**config.mk**
```make
export PLATFORM = ihp-sg13g2
export DESIGN_NAME = iqmap_bpsk_flat
export DESIGN_NICKNAME = d
export VERILOG_FILES = /design/src/rtl/iqmap_bpsk_pkg.sv /design/src/rtl/iqmap_bpsk_if.sv /design/src/rtl/iqmap_bpsk.sv /design/src/flat_wrapper.sv
export SDC_FILE = /design/constraint.sdc
export NUM_CORES = 1
export LEC_CHECK = 0
export BUFFER_PORTS_ARGS = -buffer_cell sg13g2_buf_2
export CAP_MARGIN = 20
export CORE_MARGIN = 25
export CORE_UTILIZATION = 29
export DETAILED_ROUTE_END_ITERATION = 10
export PLACE_DENSITY_LB_ADDON = 0.15
export RECOVER_POWER = 25
export SYNTH_ARGS = -nofsm -noshare
export SYNTH_HDL_FRONTEND = slang
export SYNTH_SLANG_ARGS = --single-unit
```
**constraint.sdc**
```tcl
create_clock -name CLK -period 1.4 [get_ports CLK]
set_clock_uncertainty 0.15 [all_clocks]
set_input_delay 0.07 -clock CLK [delete_from_list [all_inputs] [get_ports CLK]]
set_output_delay 0.07 -clock CLK [all_outputs]
set_load 0.02 [all_outputs]
```
**src/rtl/iqmap_bpsk_pkg.sv**
```systemverilog
// Shared comm definitions for the BPSK mapper: state encodings, word/counter
// geometry and the I/Q sample width used by both transmit and receive sides.
package iqmap_bpsk_pkg;

   localparam int WORD_W   = 128;
   localparam int CNT_W    = 7;
   localparam int SAMPLE_W = 11;

   localparam logic [CNT_W-1:0] CNT_LAST = CNT_W'(WORD_W - 1);

   typedef enum logic [1:0] {
      s_idle   = 2'b01,
      s_active = 2'b10
   } state_t;

endpackage

```
**src/rtl/iqmap_bpsk_if.sv**
```systemverilog
// Word handshake from the packet reader and the I/Q symbol stream toward the
// pulse-shaping filter, bundled as one interface.
interface iqmap_bpsk_if;
   import iqmap_bpsk_pkg::*;

   logic                       valid_i;
   logic [WORD_W-1:0]          reader_data;
   logic                       ready_o;
   logic                       valid_o;
   logic signed [SAMPLE_W-1:0] ar;
   logic signed [SAMPLE_W-1:0] ai;
   logic                       last_o;

   modport master (
      output valid_i, reader_data,
      input  ready_o, valid_o, ar, ai, last_o
   );

   modport slave (
      input  valid_i, reader_data,
      output ready_o, valid_o, ar, ai, last_o
   );

endinterface

```
**src/rtl/iqmap_bpsk.sv**
```systemverilog
// BPSK mapper: serializes 128-bit words LSB-first into +/-AMP I samples (Q = 0),
// one symbol per ce strobe, with a one-word holding register for gapless streaming.
module iqmap_bpsk
   import iqmap_bpsk_pkg::*;
#(
   parameter logic signed [SAMPLE_W-1:0] AMP = 11'sd256
) (
   input  logic        CLK,
   input  logic        RST,
   input  logic        ce,
   iqmap_bpsk_if.slave bus
);

   state_t                     state;
   state_t                     state_nx;
   logic [CNT_W-1:0]           cnt;
   logic [WORD_W-1:0]          hold;
   logic [WORD_W-1:0]          sh_p0;
   logic                       hold_full;
   logic                       ready;
   logic                       accept;
   logic                       drain;
   logic                       emit;
   logic                       at_last;
   logic signed [SAMPLE_W-1:0] ar_p1;
   logic signed [SAMPLE_W-1:0] ai_p1;
   logic                       vld_p1;
   logic                       last_p1;

   function automatic logic signed [SAMPLE_W-1:0] bpsk_level(input logic b);
      return b ? AMP : -AMP;
   endfunction

   // ready mirrors !hold_full, so an accept and a drain can never share a cycle
   assign accept  = ce & bus.valid_i & ready;
   assign at_last = (cnt == CNT_LAST);

   always_ff @(posedge CLK) begin
      if (!RST) state <= s_idle;
      else      state <= state_nx;
   end

   always_comb begin
      state_nx = state;
      drain    = 1'b0;
      emit     = 1'b0;
      if (ce) begin
         case (state)
            s_idle: begin
               if (hold_full) begin
                  drain    = 1'b1;
                  state_nx = s_active;
               end
            end
            s_active: begin
               emit = 1'b1;
               if (at_last) begin
                  if (hold_full) drain    = 1'b1;
                  else           state_nx = s_idle;
               end
            end
            default: state_nx = s_idle;
         endcase
      end
   end

   always_ff @(posedge CLK) begin
      if (!RST) begin
         hold_full <= 1'b0;
         ready     <= 1'b1;
         cnt       <= '0;
      end else begin
         if (accept) begin
            hold_full <= 1'b1;
            ready     <= 1'b0;
         end else if (drain) begin
            hold_full <= 1'b0;
            ready     <= 1'b1;
         end
         // wraps 127 -> 0 on its own, which lines up with a gapless reload
         if (emit)       cnt <= cnt + 1'b1;
         else if (drain) cnt <= '0;
      end
   end

   // Stage p0: holding register and bit shifter (contents don't-care after reset)
   always_ff @(posedge CLK) begin
      if (accept)    hold <= bus.reader_data;
      if (drain)     sh_p0 <= hold;
      else if (emit) sh_p0 <= sh_p0 >> 1;
   end

   // Stage p1: registered symbol outputs
   always_ff @(posedge CLK) begin
      if (!RST) begin
         vld_p1  <= 1'b0;
         last_p1 <= 1'b0;
         ar_p1   <= '0;
         ai_p1   <= '0;
      end else if (ce) begin
         vld_p1  <= emit;
         last_p1 <= emit & at_last;
         if (emit) begin
            ar_p1 <= bpsk_level(sh_p0[0]);
            ai_p1 <= '0;
         end
      end
   end

   assign bus.ready_o = ready;
   assign bus.valid_o = vld_p1;
   assign bus.last_o  = last_p1;
   assign bus.ar      = ar_p1;
   assign bus.ai      = ai_p1;

endmodule
```
**src/flat_wrapper.sv**
```systemverilog
// flat-port wrapper written by rule: the top's interface ports become plain ports
module iqmap_bpsk_flat import iqmap_bpsk_pkg::*;
#(
   parameter logic signed [SAMPLE_W-1:0] AMP = 11'sd256
)
  (CLK, RST, ce, bus_valid_i, bus_reader_data, bus_ready_o, bus_valid_o, bus_ar, bus_ai, bus_last_o);
  iqmap_bpsk_if bus_i ();
  input  logic CLK;
  input  logic RST;
  input  logic ce;
  input wire logic [$bits(bus_i.valid_i)-1:0] bus_valid_i;
  input wire logic [$bits(bus_i.reader_data)-1:0] bus_reader_data;
  output wire logic [$bits(bus_i.ready_o)-1:0] bus_ready_o;
  output wire logic [$bits(bus_i.valid_o)-1:0] bus_valid_o;
  output wire logic [$bits(bus_i.ar)-1:0] bus_ar;
  output wire logic [$bits(bus_i.ai)-1:0] bus_ai;
  output wire logic [$bits(bus_i.last_o)-1:0] bus_last_o;
  assign bus_i.valid_i = bus_valid_i;
  assign bus_i.reader_data = bus_reader_data;
  assign bus_ready_o = bus_i.ready_o;
  assign bus_valid_o = bus_i.valid_o;
  assign bus_ar = bus_i.ar;
  assign bus_ai = bus_i.ai;
  assign bus_last_o = bus_i.last_o;
  iqmap_bpsk #(.AMP(AMP)) u_core (.CLK(CLK), .RST(RST), .ce(ce), .bus(bus_i));
endmodule
```
==> key figures, run 1 <==
Detailed routing
  – Wire length on Metal3: roughly 16000 µm
  – Via total after detailed routing: roughly 7000
  – DRC violation total after the first TritonRoute iteration: just under 200
  – Detailed-routed wire length on Metal4: roughly 69 µm
  – Final wirelength: about 37000 µm
  – Via/cell ratio: just under 5
  – Wire length on Metal2: ~21000 µm
  – Avg WL per Cell: ~26 µm
  – Count of unresolved DRC violations after routing: 0
  – Length of the first detailed-routing pass in iterations: 4
  – Count of antenna-violating nets left after detailed routing: 0

Hold path
  – Hold Path Origin: bus_valid_i
  – Count of cells along the worst hold path: 4
  – Type of the most critical hold path: primary input to register
  – Hold Path End: u_core.hold[26]

CTS
  – Number of levels in the clock H-tree: 3
  – Clock tree from TritonCTS: built
  – Largest buffer count on any clock path: 3
  – Clock-pin slew of the registers on the worst-case setup and hold paths: roughly 20 ps
  – Cts bufs inserted: 43
  – Clock root buffer: sg13g2_buf_8
  – Clock net sink count: between 200 and 300
  – Clock Latency Late Sink: roughly 320 ps

Synthesis
  – Top cells by area, synth: sg13g2_dfrbpq_1 (60%), sg13g2_mux2_1 (31%), sg13g2_buf_16 (2.7%), sg13g2_buf_2 (1.2%), sg13g2_buf_1 (0.85%)
  – Most used standard cells in the synthesized netlist: sg13g2_mux2_1 (374), sg13g2_dfrbpq_1 (271), sg13g2_buf_2 (29)
  – Number of storage elements in the synthesis netlist: 271
  – Cell taking the most area after synthesis: sg13g2_dfrbpq_1
  – Fraction of the yosys area taken by sequential cells: 59.9%
  – Synthesized cell area: ~0.022 mm²
  – Top-area cell type share of the netlist area: 59.9%
  – Number of synthesis warnings: 1
  – Post-Synthesis Mean Instance Area: around 27 µm²
  – Dominant cell by count in the synthesized netlist: sg13g2_mux2_1
  – Cell count after synthesis: between 800 and 900
  – Count of unique library cells instantiated by Yosys: 32
  – Commonest register cell after synthesis: sg13g2_dfrbpq_1

Floorplan
  – Well tap count: 0
  – Vertical die dimension: 327 µm
  – Die X-Extent: roughly 330 µm
  – I/O pin count: around 160
  – Number of placement rows: 72
  – Total die area: around 0.11 mm²
  – Starting Density: 29.5%
  – Core region area: around 0.075 mm²

Global routing
  – Metal3 track utilization from global routing: 7.58%
  – Metal2 routing resource usage after global routing: between 10% and 20%
  – GR Util All Layers: between 4 and 5%
  – Maximum number of pins on one net before global-route repair: 9
  – Global-route wire length before repair: roughly 56000 µm
  – Via count of the first global-routing pass: between 7000 and 8000
  – Residual overflow from global routing: 0
  – Global routing usage on Metal4: 0%
  – Number of antenna violations at the first check in global routing: 0
  – Most congested layer reported by global routing: Metal2

Finish
  – Number of nets in the layout: ~1600
  – Proportion of layout cells with a drive suffix above 1: around 18%
  – Filler Cell Count: roughly 4500
  – Post-route cell area: around 0.03 mm²
  – Area delta synth->final: 34.1%
  – Non-filler instance count after layout: approximately 1400
  – N_diodes: 0

Power
  – Psw: between 3000 and 4000 µW
  – Max rail drop VDD: 0.00930 V
  – Switching share of total power: 16.2%
  – Relative contribution of the clock network to total power: between 20% and 30%
  – Fraction of power consumed by sequential logic: 59.0%
  – Leak: ~3.1 µW
  – Combinational share of power: about 12%
  – Cell internal power dissipation: between 20000 and 25000 µW
  – Pwr per Cell Area: just over 800 mW/mm²

Place
  – Dpl ws: -50.0 ps
  – RePlAce Congestion: roughly 0.49
  – Placed Area: around 0.025 mm²
  – Detailed placer's ending HPWL: approximately 27000 µm
  – IO buf count: about 140
  – Cells after DPL: about 1200

Setup path
  – Slowest Stage Delay on Critical Path: approximately 360 ps
  – Source of the worst register-to-register timing path: u_core.state[0]
  – Critical path data arrival time: roughly 1400 ps
  – R2r endpoint: u_core.sh_p0[49]
  – Path depth of the worst reg2reg path: 6
  – Slowest cell on the critical path: sg13g2_dlygate4sd3_1
  – Cell repeated most along the worst path: sg13g2_and2_1
  – Startpoint types: primary input
  – Classification of the worst setup path: primary input to register
  – Setup slack of the worst register-to-register path: 80 ps
  – CP Capture Type: register
  – Maximum fanout count along the critical path: 8
  – Critical path, cell by cell: dlygate4sd3_1, buf_2, and2_1, and2_1, nor2_2, buf_8, buf_4, mux2_1
  – Required time at the endpoint of the critical path: 1440 ps

Run status
  – Outcome: finished clean

Run
  – Number of max-capacitance violations reported: 0

STA
  – Pins over their fanout limit: 0
  – Max Transition Viols Final: 0
  – Worst-case setup margin in the final layout: approximately 64 ps
  – Period minus WS final: approximately 1300 ps
  – Unrepaired setup endpoints after global routing: yes
  – Final clock period utilization by the worst path: around 95%
  – Transition time of the tightest slew-check pin: between 200 and 250 ps
  – Worst slack on hold paths: about 84 ps
  – Max-Slew Margin vs Limit: about nine tenths
  – Sum of negative setup slack: 0 ps
  – Total of endpoints with negative setup slack in the final report: 0
  – Hold violation count in the final report: 0
  – Maximum operating frequency: 749 MHz
kinds of logic after synthesis:
| kind of cell | synth area share (%) |
|---|---|
| muxes | 31.3 |
| buffers and inverters | 5.48 |
| and+or+nand+nor | 1.96 |
| other | 0.0655 |
| AOI/OAI and AO/OA | 1.22 |
| xor gates and xnor gates | 0.0655 |
| DFF | 59.9 |
layout by cell type, fill, tap and decap left out, types with 3 or more instances in the layout:
cell type,count
sg13g2_mux2_2,8
sg13g2_nand2b_1,3
sg13g2_nor2_1,8
sg13g2_buf_16,41
sg13g2_o21ai_1,10
sg13g2_buf_2,154
sg13g2_a21oi_1,12
sg13g2_and2_1,6
sg13g2_nor2b_1,4
sg13g2_nand4_1,4
sg13g2_buf_1,47
sg13g2_buf_4,19
sg13g2_tielo,19
sg13g2_mux2_1,374
sg13g2_nand3b_1,3
sg13g2_buf_8,28
sg13g2_inv_1,5
sg13g2_tiehi,271
sg13g2_dlygate4sd3_1,130
sg13g2_a22oi_1,4
sg13g2_dfrbpq_1,269
sg13g2_nand3_1,4
critical path, delay by kind of cell:
family,cells,cell delay (ps)
buf+inv,4,750
mux,1,160
simple gates,3,400
sequential cells by signal (all words and copies together) (netlist names):
| name | cells |
|---|---|
| u_core.hold | 128 |
| u_core.state | 2 |
| u_core.bus.valid_o | 1 |
| u_core.hold_full | 1 |
| u_core.bus.ar | 2 |
| u_core.cnt | 7 |
| u_core.sh_p0 | 128 |
| u_core.bus.ready_o | 1 |
| u_core.bus.last_o | 1 |
what timing repair did:
action                     4_1_cts  5_1_grt
setup endpoints to repair       17      125
hold buffers                   130        0
gates resized for setup          4       50
pin swaps                        1        3
setup buffers                    1       11
hold endpoints to repair       141        0
cell type report:
type / count / area, µm² / share of cell area [%]
clock inverter: 1 / 5.44 / 0.0183
clock buffer: 49 / 2030 / 6.82
sequential: 271 / 13300 / 44.7
tie: 290 / 2100 / 7.08
multi-input combinational: 456 / 7670 / 25.8
inverter: 4 / 21.8 / 0.0732
timing repair buffer: 370 / 4630 / 15.6
worst max path at each step:
stage / from / endpoint / slack (ps) / depth (start not counted)
final: ce / u_core.sh_p0[49] / 60 / 8
after global routing: u_core.state[0] / u_core.sh_p0[21] / -20 / 6
after CTS: u_core.state[1] / u_core.sh_p0[0] / 3 / 7
after detailed placement: u_core.state[1] / u_core.sh_p0[0] / -50 / 7
after global placement: u_core.state[0] / u_core.sh_p0[53] / 30 / 6
after floorplan: u_core.state[0] / u_core.sh_p0[100] / 160 / 8
power groups by stage:
stage / Combinational [µW] / Clock, µW / Sequential, µW
floorplan: 2380 / 0 / 14000
global placement: 2660 / 0 / 14400
detailed placement: 2670 / 0 / 14400
CTS: 2940 / 7150 / 14400
global route: 3260 / 7440 / 14500
finish: 2950 / 6960 / 14300
per-stage QoR:
stage                     util (%)  power [µW]
after detailed placement      33.6       17100
after global routing          39.6       25200
final                         39.6       24200
after global placement        33.5       17100
after floorplan                  -       16400
after CTS                     39.1       24400
routing by layer:
metal | vias to the layer above | share of wire [%]
Metal5 | - | 0
Metal4 | 0 | 0.19
Metal3 | 19 | 44
Metal2 | 2870 | 56
Metal1 | 4076 | -
Power figures use the tool's default switching activity.
==> inputs of run 2 (changes only) <==
- CTS_BUF_LIST: default -> sg13g2_buf_4 sg13g2_buf_8 sg13g2_buf_16
- TNS_END_PERCENT: default -> 30
==> run 2 against run 1 <==
  * Setup slack worse by 8.9 ps
  * Final cell count hardly changed
  * Hold slack hardly changed
  * Fmax is 0.67% lower
  * Clock power hardly changed
==> key figures, run 2 (synthesis results as in run 1) <==
Global routing
  – Maximum number of pins on one net before global-route repair: 9 (unchanged)
  – Global-route wire length before repair: 55500 µm (unchanged)
  – Number of antenna violations at the first check in global routing: 0 (unchanged)
  – GR Util All Layers: 4.50% (unchanged)
  – Residual overflow from global routing: 0 (unchanged)
  – Via count of the first global-routing pass: 7970 (unchanged)

Detailed routing
  – DRC violation total after the first TritonRoute iteration: 194 (-0.51%)
  – Length of the first detailed-routing pass in iterations: 5 (+1)
  – Via total after detailed routing: 6960 (-0.072%)
  – Avg WL per Cell: 25.6 µm (+0.14%)
  – Count of unresolved DRC violations after routing: 0 (unchanged)
  – Count of antenna-violating nets left after detailed routing: 0 (unchanged)
  – Final wirelength: 36900 µm (about the same)
  – Wire length on Metal3: 16200 µm (about the same)
  – Wire length on Metal2: 20600 µm (+0.18%)
  – Via/cell ratio: 4.83 (about the same)
  – Detailed-routed wire length on Metal4: 67 µm (-2.9%)

Finish
  – Number of nets in the layout: 1567 (-0.064%)
  – Proportion of layout cells with a drive suffix above 1: 17.8% (about the same)
  – Filler Cell Count: 4468 (+0.11%)
  – Utilization after layout: 39.5% (-0.060 points)
  – Commonest non-fill, non-tap cell in the layout: sg13g2_mux2_1
  – Most frequent cells in the layout: sg13g2_mux2_1 (374), sg13g2_tiehi (271), sg13g2_dfrbpq_1 (269), sg13g2_buf_2 (156), sg13g2_dlygate4sd3_1 (130)
  – Area delta synth->final: 33.9%
  – Largest registers: u_core.hold (128), u_core.sh_p0 (128), u_core.cnt (7)
  – N_diodes: 0 (unchanged)

Setup path
  – Classification of the worst setup path: primary input to register
  – Startpoint types: primary input
  – Path depth of the worst reg2reg path: 6 (unchanged)
  – Required time at the endpoint of the critical path: 1450 ps (about the same)
  – Critical path data arrival time: 1390 ps (about the same)
  – Slowest cell on the critical path: sg13g2_dlygate4sd3_1
  – Slowest Stage Delay on Critical Path: 360 ps (about the same)
  – Number of buffer and inverter instances along the worst setup path: 4 (unchanged)
  – Cell repeated most along the worst path: sg13g2_and2_1
  – CP Capture Type: register
  – Cell type group with the largest total delay on the critical path: buffers and inverters
  – Source of the worst register-to-register timing path: u_core.state[0]
  – Setup slack of the worst register-to-register path: 70 ps (about the same)
  – R2r endpoint: u_core.sh_p0[6]
  – Critical path, cell by cell: dlygate4sd3_1, buf_2, and2_1, and2_1, nor2_2, buf_8, buf_4, mux2_2
  – Maximum fanout count along the critical path: 6 (-2)

CTS
  – Clock net sink count: 271 (unchanged)
  – Number of levels in the clock H-tree: 3 (unchanged)
  – Clock Latency Late Sink: 320 ps (about the same)
  – Clock root buffer: sg13g2_buf_8
  – Largest buffer count on any clock path: 3 (unchanged)
  – Clock-pin slew of the registers on the worst-case setup and hold paths: 30 ps (about the same)
  – Clock tree from TritonCTS: built
  – Cts bufs inserted: 43 (unchanged)

Floorplan
  – Starting Density: 29.5% (unchanged)
  – Core region area: 0.0751 mm² (unchanged)
  – Number of placement rows: 72 (unchanged)
  – Total die area: 0.107 mm² (unchanged)
  – I/O pin count: 157 (unchanged)
  – Die X-Extent: 327 µm (unchanged)
  – Well tap count: 0 (unchanged)
  – Vertical die dimension: 327 µm (unchanged)

Power
  – Max rail drop VDD: 0.00930 V (about the same)
  – Relative contribution of the clock network to total power: 28.8% (about the same)
  – Psw: 3930 µW (+0.17%)
  – Switching share of total power: 16.2% (+0.026 points)
  – Fraction of power consumed by sequential logic: 59.0% (about the same)
  – Leak: 3.08 µW (about the same)
  – Combinational share of power: 12.2% (about the same)
  – Pwr per Cell Area: 815 mW/mm² (+0.16%)
  – Total Power: 24200 µW (about the same)
  – Cell internal power dissipation: 20300 µW (about the same)

Place
  – RePlAce Congestion: 0.494 (unchanged)
  – Dpl ws: -50.0 ps (unchanged)
  – IO buf count: 137 (unchanged)
  – Detailed placer's ending HPWL: 27500 µm (unchanged)

STA
  – Worst-case setup margin in the final layout: 55.1 ps (-8.94 ps)
  – Hold violation count in the final report: 0 (unchanged)
  – Max Transition Viols Final: 0 (unchanged)
  – Unrepaired setup endpoints after global routing: yes
  – Maximum operating frequency: 744 MHz (-0.67%)
  – Transition time of the tightest slew-check pin: 343 ps (+127 ps)
  – Total of endpoints with negative setup slack in the final report: 0 (unchanged)
  – Max-Slew Margin vs Limit: 86.3% (-5.1 points)
  – Pins over their fanout limit: 0 (unchanged)
  – Final clock period utilization by the worst path: 96.1% (+0.64 points)
  – Period minus WS final: 1340 ps (+8.94 ps)

Run
  – Number of max-capacitance violations reported: 0 (unchanged)

Hold path
  – Hold Path End: u_core.hold[26]
  – Count of cells along the worst hold path: 4 (unchanged)
  – Type of the most critical hold path: primary input to register
  – Hold Path Origin: bus_valid_i

Run status
  – Outcome: finished clean
## run 2: cell types whose count changed in the layout (fill, tap and decap cells not counted)
cell          delta
sg13g2_buf_8     -3
sg13g2_buf_2     +2
sg13g2_buf_1     -1
sg13g2_buf_4     +1
## run 2: area by class of cell
cell class | count | area, µm² | share of cell area [%]
timing repair buffer | 369 | 4580 | 15.4
clock buffer | 49 | 2030 | 6.83
inverter | 4 | 21.8 | 0.0733
clock inverter | 1 | 5.44 | 0.0183
multi-input combinational | 456 | 7670 | 25.8
tie | 290 | 2100 | 7.09
sequential | 271 | 13300 | 44.7
## run 2: repair_timing
item | in CTS | in global routing
resized for setup | 4 | 46
setup endpoints to repair | 17 | 129
hold buffers | 130 | 0
hold endpoints to repair | 141 | 0
pin swaps | 1 | 2
setup buffers | 0 | 11
## run 2: worst max-delay path by stage
stage | start | end | slack (ps) | cells past startpoint
after global placement | u_core.state[0] | u_core.sh_p0[53] | 30 | 6
after global routing | u_core.state[0] | u_core.sh_p0[21] | -20 | 6
final | ce | u_core.sh_p0[6] | 60 | 8
after floorplan | u_core.state[0] | u_core.sh_p0[100] | 160 | 8
after CTS | u_core.state[0] | u_core.sh_p0[64] | 0.1 | 6
after detailed placement | u_core.state[1] | u_core.sh_p0[0] | -50 | 7
## run 2: worst register-to-register path, stage delays in order (launching register included)
cell and delay (ps):
sg13g2_dfrbpq_2 180, sg13g2_nor2b_1 90, sg13g2_and2_1 130, sg13g2_nor2_2 200, sg13g2_buf_8 160, sg13g2_buf_4 120, sg13g2_mux2_2 180
## run 2: power by group through the flow
stage               registers [µW]  logic [µW]  clock network (µW)
detailed placement           14400        2670                   0
global placement             14400        2660                   0
finish                       14300        2940                6970
floorplan                    14000        2380                   0
CTS                          14400        2940                7150
global route                 14500        3250                7440
## run 2: metal layers
| metal | vias to the layer above | GRT usage, % | share of wire [%] |
|---|---|---|---|
| Metal1 | 4075 | - | - |
| Metal2 | 2870 | 10.7 | 56 |
| Metal3 | 15 | 7.58 | 44 |
| Metal4 | 0 | 0 | 0.18 |
| Metal5 | - | 0 | 0 |
## run 2: stage by stage
step	instances	cell area [µm²]	TNS (ps)	hold WS (ps)
after floorplan	1097	24300	0	49.2
after global placement	1248	25200	0	108
after detailed placement	1249	25200	-234	109
after CTS	1429	29400	0	71.4
after global routing	1440	29700	-481	80.3
final	1440	29700	0	84.4
